### src/rtl/pop_ack_rr_arbiter.sv
// Round-robin arbiter sharing one blocking pop/ack destination among NUM_REQ requesters.
// Ack and read data pass straight through to the granted requester; a watchdog flags a stuck destination.
module pop_ack_rr_arbiter #(
  parameter int NUM_REQ        = 4,
  parameter int DATA_W         = 32,
  parameter int TIMEOUT_CYCLES = 1024
) (
  input  logic                       clk,
  input  logic                       rst,
  input  logic [NUM_REQ-1:0]         req_pop,
  output logic [NUM_REQ-1:0]         req_ack,
  output logic [DATA_W-1:0]          req_rdata,
  output logic                       mem_pop,
  input  logic                       mem_ack,
  input  logic [DATA_W-1:0]          mem_rdata,
  output logic [$clog2(NUM_REQ)-1:0] grant_id,
  output logic                       busy,
  output logic                       timeout_err
);

  localparam int              ID_W      = $clog2(NUM_REQ);
  localparam bit              WD_EN     = (TIMEOUT_CYCLES > 0);
  localparam int              WD_W      = WD_EN ? $clog2(TIMEOUT_CYCLES + 1) : 1;
  localparam logic [WD_W-1:0] WD_MAX    = WD_W'(TIMEOUT_CYCLES);
  localparam logic [ID_W:0]   NUM_REQ_X = (ID_W + 1)'(NUM_REQ);

  typedef enum logic [0:0] {S_IDLE, S_WAIT_ACK} state_t;

  state_t              r_state;
  state_t              w_state_next;
  logic [ID_W-1:0]     r_grant_id;
  logic [ID_W-1:0]     r_rr_ptr;
  logic [WD_W-1:0]     r_wd_cnt;
  logic                r_timeout_err;

  logic [2*NUM_REQ-1:0] w_req_dbl;
  logic [NUM_REQ-1:0]   w_req_rot;
  logic [ID_W-1:0]      w_offset;
  logic [ID_W:0]        w_winner_sum;
  logic [ID_W-1:0]      w_winner;
  logic [ID_W-1:0]      w_ptr_next;
  logic                 w_any_req;
  logic                 w_ack_fire;
  logic                 w_wd_count;
  logic [WD_W-1:0]      w_wd_inc;

  // Rotating the doubled request vector puts the rr_ptr requester at bit 0,
  // so the lowest set bit is the distance from rr_ptr to the winner.
  assign w_req_dbl = {req_pop, req_pop};
  assign w_req_rot = w_req_dbl[r_rr_ptr +: NUM_REQ];
  assign w_any_req = |req_pop;

  always_comb begin
    w_offset = '0;
    for (int i = NUM_REQ - 1; i >= 0; i--) begin
      if (w_req_rot[i]) w_offset = ID_W'(i);
    end
  end

  assign w_winner_sum = {1'b0, r_rr_ptr} + {1'b0, w_offset};
  assign w_winner     = (w_winner_sum >= NUM_REQ_X) ? ID_W'(w_winner_sum - NUM_REQ_X)
                                                    : w_winner_sum[ID_W-1:0];
  assign w_ptr_next   = (r_grant_id == ID_W'(NUM_REQ - 1)) ? '0 : r_grant_id + ID_W'(1);

  assign w_ack_fire = (r_state == S_WAIT_ACK) && mem_ack;
  assign w_wd_inc   = r_wd_cnt + WD_W'(1);
  assign w_wd_count = WD_EN && (r_state == S_WAIT_ACK) && !mem_ack && (r_wd_cnt != WD_MAX);

  always_comb begin
    w_state_next = r_state;
    case (r_state)
      S_IDLE:     if (w_any_req) w_state_next = S_WAIT_ACK;
      S_WAIT_ACK: if (mem_ack)   w_state_next = S_IDLE;
      default:    w_state_next = S_IDLE;
    endcase
  end

  always_ff @(posedge clk) begin
    if (rst) begin
      r_state       <= S_IDLE;
      r_grant_id    <= '0;
      r_rr_ptr      <= '0;
      r_wd_cnt      <= '0;
      r_timeout_err <= 1'b0;
    end else begin
      r_state <= w_state_next;
      if ((r_state == S_IDLE) && w_any_req) begin
        r_grant_id <= w_winner;
        r_wd_cnt   <= '0;
      end
      if (w_ack_fire) r_rr_ptr <= w_ptr_next;
      // The transaction is never aborted; the flag only reports the stall.
      if (w_wd_count) begin
        r_wd_cnt <= w_wd_inc;
        if (w_wd_inc == WD_MAX) r_timeout_err <= 1'b1;
      end
    end
  end

  assign mem_pop     = (r_state == S_WAIT_ACK);
  assign busy        = (r_state == S_WAIT_ACK);
  assign grant_id    = r_grant_id;
  assign timeout_err = r_timeout_err;
  assign req_rdata   = mem_rdata;

  generate
    for (genvar gi = 0; gi < NUM_REQ; gi++) begin : g_ack
      assign req_ack[gi] = w_ack_fire && (r_grant_id == ID_W'(gi));
    end
  endgenerate

endmodule
### config.mk
export PLATFORM = ihp-sg13g2
export DESIGN_NAME = pop_ack_rr_arbiter
export DESIGN_NICKNAME = d
export VERILOG_FILES = /design/src/rtl/pop_ack_rr_arbiter.sv
export SDC_FILE = /design/constraint.sdc
export NUM_CORES = 1
export LEC_CHECK = 0
export ABC_AREA = 1
export BUFFER_PORTS_ARGS = -buffer_cell sg13g2_buf_2
export CAP_MARGIN = 5
export CELL_PAD_IN_SITES_DETAIL_PLACEMENT = 0
export CELL_PAD_IN_SITES_GLOBAL_PLACEMENT = 1
export CORE_MARGIN = 20
export CORE_UTILIZATION = 32
export CTS_CLUSTER_DIAMETER = 100
export DETAILED_ROUTE_END_ITERATION = 10
export PLACE_DENSITY_LB_ADDON = 0.1
export SYNTH_ARGS = -nofsm -noshare
export SYNTH_HDL_FRONTEND = slang
export SYNTH_SLANG_ARGS = --single-unit
### constraint.sdc
create_clock -name clk -period 1.1 [get_ports clk]
set_input_delay 0.055 -clock clk [delete_from_list [all_inputs] [get_ports clk]]
set_output_delay 0.055 -clock clk [all_outputs]
set_load 0.02 [all_outputs]
==> results of run 1 <==
-- sequential cells by signal, indices dropped and copies added (netlist names) --
register     flops
busy             1
grant_id         2
r_rr_ptr         2
r_wd_cnt        11
timeout_err      1
-- report_power, final --
part	switching (mW)	internal, mW
Sequential	0.0144	0.860
Clock	0.158	0.175
Combinational	0.116	0.0720
-- metal layers --
metal	global-route usage, %	vias to the layer above
Metal3	6.089	41
Metal5	0	-
Metal1	-	610
Metal4	0.6840	0
Metal2	10.20	475
-- critical path, delay by kind of cell, from the launching register on --
| family | cells | cell delay, ps |
|---|---|---|
| compound gates | 1 | 60 |
| buf+inv | 1 | 90 |
| simple gates | 9 | 640 |
| flops | 1 | 190 |
-- cell usage in the layout (no fill, tap or decap), types with 2 or more instances in the layout --
| cell type | Yosys | layout |
|---|---|---|
| a21oi_1 | 9 | 8 |
| tiehi | 1 | 17 |
| o21ai_1 | 10 | 10 |
| nor2_1 | 18 | 18 |
| dfrbpq_2 | 0 | 3 |
| dfrbpq_1 | 17 | 14 |
| nand4_1 | 3 | 3 |
| nor2b_2 | 2 | 2 |
| nand2_1 | 26 | 21 |
| nor2_2 | 3 | 3 |
| buf_2 | 0 | 18 |
| nand3_1 | 14 | 14 |
| inv_1 | 23 | 23 |
| xnor2_1 | 2 | 2 |
| nor3_1 | 4 | 3 |
| inv_2 | 2 | 5 |
| buf_4 | 0 | 5 |
| nand2_2 | 4 | 9 |
| buf_1 | 34 | 24 |
| a22oi_1 | 6 | 6 |
-- how the worst max path moves through the flow --
stage                     start     endpoint
floorplan           r_wd_cnt[1]  timeout_err
global placement    r_wd_cnt[0]  timeout_err
detailed placement  r_wd_cnt[0]  timeout_err
CTS                 r_wd_cnt[0]  timeout_err
global route        r_wd_cnt[0]  timeout_err
finish              r_wd_cnt[0]  timeout_err
-- final cells by class --
type	count	area, um2	area share (%)
clock buffers	5	72.58	2.878
repair buffers	43	361.1	14.32
flip-flops and latches	17	838.3	33.24
clock inverters	3	16.33	0.6475
tie cells	17	123.4	4.892
multi-input cells	105	965.3	38.27
inverters	25	145.2	5.755
-- kinds of logic after synthesis --
family	after synthesis	synth area share, %
xor gates and xnor gates	2	1.347
DFF	17	38.64
and+or+nand+nor	78	30.73
other	1	0.3367
buffers and inverters	59	17.93
AOI/OAI and AO/OA	25	11.02
-- repair_timing --
item,4_1_cts,5_1_grt
hold buffers,0,0
resized for setup,2,14
setup buffers,5,5
pin swaps,2,7
setup endpoints to repair,5,14
==> out/metrics.cfg, run 1 <==
[run_status]
outcome = finished, violations left
violations = setup timing

[sta]
tns_ps = -21.07
rsz0062_at_grt = true
setup_viol = 4
worst_slew_pin_slew_ps = 186.4
period_minus_slack_ps = 1113
finalCritPeriodShare_pct = 101.2
finClkSkew_ps = 3.180
drv_fanout = 0
finalMaxSlewViolations = 0
hold_viol_final = 0
relSlewSlack_pct = 92.57
finalWorstSetupSlack_ps = -13.32
fmax_mhz = 898.2
hold_ws_ps = 80.71

[power_and_ir_drop]
power_mw = 1.396
irDropWorstVdd_mv = 2.846
cellLeakagePower_nw = 248.9
powerDensity_nw_per_um2 = 553.7

[yosys]
synth_top_cells_by_count = buf_1 (34), nand2_1 (26), inv_1 (23)
synthFlopType = dfrbpq_1
synth_largest_area_cell = dfrbpq_1
synth_area_leaders = dfrbpq_1 (39%), buf_1 (11%), nand2_1 (8.8%)
synth_top_area_share_pct = 38.64
synth_area_um2 = 2156
synth-seq-area-share_pct = 38.64
synth_cells = 182
synth.distinct_cells = 20
ys_ff_latch = 17
yosysMostFrequentCell = buf_1
yosysWarnings = 1
syn_area_per_cell_um2 = 11.84

[placed_design]
gp_congestion = 0.4632
hpwlAfterDp_um = 3663
pre_cts_ws_ps = -43.57
place_area_um2 = 2293
numPortBuffers = 15
placed_cells = 197

[worst_setup_path]
criticalPathCategory = flop to flop
slowest_stage = dfrbpq_1
cp.required_ps = 1150
start_kind = flop
critical_path.cell_chain = buf_2, nand2_2, nor2b_2, nand2_2, nor2_2, nand2_2, nor2_2, nand2_2, nor2b_2, nand4_1, o21ai_1
timing.rr.end = timeout_err
crit_path_end_kind = flop
cp_common_cell = nand2_2
worstReg2RegStart = r_wd_cnt[0]
worst_r2r_path_depth = 11
cp_max_fo = 3
critPathMaxStageDelay_ps = 190
arrival_ps = 1170
r2r_setup_slack_ps = -10

[grt]
grt_pass1_wl_um = 6652
antenna_found_initial = 0
grt_pass1_vias = 1102
grt_max_degree = 9
grt.overflow.total = 0
grt_util_all_layers_pct = 4.095

[cts]
cts.clk_slew.worst_paths_ps = 40
htree_levels = 2
cts_num_sinks = 17
clockRootBuffer = buf_4
clk_path_buf_depth = 2
numCtsBuffers = 5
clock_latency_ps = 190
cts_tree = done

[final_layout]
antenna_cells = 0
fillCellCount = 456
drive_above_1_share_pct = 22.79
fin_util_pct = 38.94
final_area_um2 = 2522
final_nets = 253
areaGrowthSynthToFinish_pct = 17.00
instances_no_fill = 215

[hold_path]
hp-start = rst
hold_end = grant_id[0]
hold_depth = 4
holdCritPathClass = input port to flop

[routing]
wl_metal3_um = 1933
firstDrtPassIters = 4
via_count = 1126
wire_per_inst_um = 21.40
drt_iter0_drc = 31
top_layer = Metal4
ant_nets = 0
drc = 0
route.metal4.wl_um = 155
drt_wl_total_um = 4601
viasPerCell = 5.237
drt-metal2-wl_um = 2513

[run]
drv_cap = 0

[floorplanning]
fp.coreArea_um2 = 6477
start_util_pct = 33.28
fp.dieH_um = 122.1
rows = 21
pin_count = 80
tapcell.inserted = 0
die-area_um2 = 14900
die_w_um = 122.1

(Power assumes the default switching activity.)
==> inputs of run 2 (changes only) <==
Settings changed: CORE_UTILIZATION 32 to 34.
Clock period 1.1 ns to 1.42 ns, I/O delays scaled along.
==> run 2 against run 1 <==
Effect of this change:
- via count decreased by 6.7%
- clock skew about the same
- core utilization decreased by 1.1 points
- first-iteration DRC count decreased by 16%
- design area decreased by 10%
- combinational power decreased by 36%
- wire length decreased by 20%
- count of clock-buffer cells in the layout unchanged
- register-to-register slack improved by 250 ps
- the flow now finishes without violations
- maximum frequency decreased by 6.3%
- cell count decreased by 12%
==> out/metrics.cfg, run 2 (synthesized netlist as in run 1, its figures left out) <==
[sta]
tns_ps = 0
period_minus_slack_ps = 1188
fmax_mhz = 842.0
finClkSkew_ps = 3.148
relSlewSlack_pct = 93.02
finalCritPeriodShare_pct = 83.64
rsz0062_at_grt = false
hold_viol_final = 0
drv_fanout = 0
finalMaxSlewViolations = 0
worst_slew_pin_slew_ps = 175.1
setup_viol = 0

[worst_setup_path]
crit_path_end_kind = flop
worstReg2RegStart = r_wd_cnt[1]
cp.required_ps = 1470
cp_max_fo = 3
criticalPathCategory = flop to flop
start_kind = flop
crit_start = r_wd_cnt[1]
arrival_ps = 1240

[power_and_ir_drop]
irDropWorstVdd_mv = 3.398
cellLeakagePower_nw = 236.1
powerDensity_nw_per_um2 = 464.0

[cts]
cts_tree = done
clk_path_buf_depth = 2
cts.clk_slew.worst_paths_ps = 40
post-cts-setup-buffers = 0
numCtsBuffers = 5
clock_latency_ps = 180
ctsHoldBuffers = 0
clockRootBuffer = buf_4
htree_levels = 2
cts_num_sinks = 17
cts.repair.resized = 0

[final_layout]
instances_no_fill = 189
largest_reg_flops = 11
drive_above_1_share_pct = 16.40
final_nets = 227
fillCellCount = 412
final_area_um2 = 2264
multiInputGateArea_um2 = 929.0
regMostFlops = r_wd_cnt
final_cell_mix = nand2_1 (26), inv_1 (26), nor2_1 (18), dfrbpq_1 (17), tiehi (17)
antenna_cells = 0
areaGrowthSynthToFinish_pct = 5.050
seq_area_um2 = 832.8

[floorplanning]
start_util_pct = 36.00
fp.dieH_um = 119.6
tapcell.inserted = 0
die-area_um2 = 14310
die_w_um = 119.6
pin_count = 80
rows = 20
fp.coreArea_um2 = 5988

[placed_design]
hpwlAfterDp_um = 2939
gp_congestion = 0.4659
numPortBuffers = 15
placed_cells = 181
place_area_um2 = 2175

[routing]
drt_iter0_drc = 26
viasPerCell = 5.556
via_count = 1050
wire_per_inst_um = 19.50
drc = 0
drt_wl_total_um = 3685
firstDrtPassIters = 4
ant_nets = 0

[run]
drv_cap = 0

[grt]
grt.overflow.total = 0
antenna_found_initial = 0
grt_pass1_wl_um = 6148
grt_util_all_layers_pct = 3.898
grt_pass1_vias = 1088
grt_max_degree = 9

[hold_path]
hp-start = rst
holdCritPathClass = input port to flop

[run_status]
outcome = finished clean

==> run 2: changes by cell type in the layout (fill, tap and decap cells not counted), moves of 3 or more <==
cell	before	now
nand2_2	9	4
dfrbpq_2	3	0
buf_2	18	15
inv_1	23	26
dfrbpq_1	14	17
nand2_1	21	26
buf_1	24	2
inv_2	5	2
==> run 2: power by group <==
part | switching, mW | total, mW | internal (mW)
registers | 0.0124 | 0.678 | 0.665
clock network | 0.116 | 0.252 | 0.136
logic | 0.0795 | 0.121 | 0.0413
==> run 2: per-layer routing <==
| metal | GRT usage, % | vias to the layer above | share of wire, % | wire length [um] |
|---|---|---|---|---|
| Metal1 | - | 562 | - | - |
| Metal2 | 8.974 | 458 | 51 | 1868 |
| Metal3 | 6.478 | 30 | 46 | 1711 |
| Metal4 | 0.5061 | 0 | 2.9 | 106 |
| Metal5 | 0 | - | 0 | 0 |
==> run 2: final timing paths <==
check / endpoint / slack (ps) / depth (start not counted)
max: timeout_err / 230 / 10
min: r_wd_cnt[3] / 100 / 4
max reg2reg: timeout_err / 230 / 10
min reg2reg: r_wd_cnt[10] / 310 / 2
==> run 2: final cells by class <==
class	instances	area share, %
clock inverters	3	0.7212
clock buffers	5	3.205
flip-flops and latches	17	36.78
inverters	25	6.170
multi-input cells	105	41.03
tie cells	17	5.449
repair buffers	17	6.651
==> run 2: stage by stage <==
stage	utilization (%)	setup slack, ps	power, mW	hold slack [ps]
6_report	37.82	232.4	1.051	97.68
5_1_grt	37.82	86.99	1.107	92.51
2_1_floorplan	-	390.7	0.8126	230.1
3_3_place_gp	36.33	230.0	0.8049	142.1
4_1_cts	37.82	228.8	1.067	92.03
3_5_place_dp	36.33	247.4	0.8069	142.1
==> run 2: worst max-delay path, stage by stage, from the launching register on <==
cell	delay, ps
dfrbpq_1	200
nand2_2	90
nor2b_2	80
nand2_2	80
nor2_2	70
nand2_2	80
nor2_2	90
nand2_2	80
nor2b_2	80
nand4_1	140
o21ai_1	70
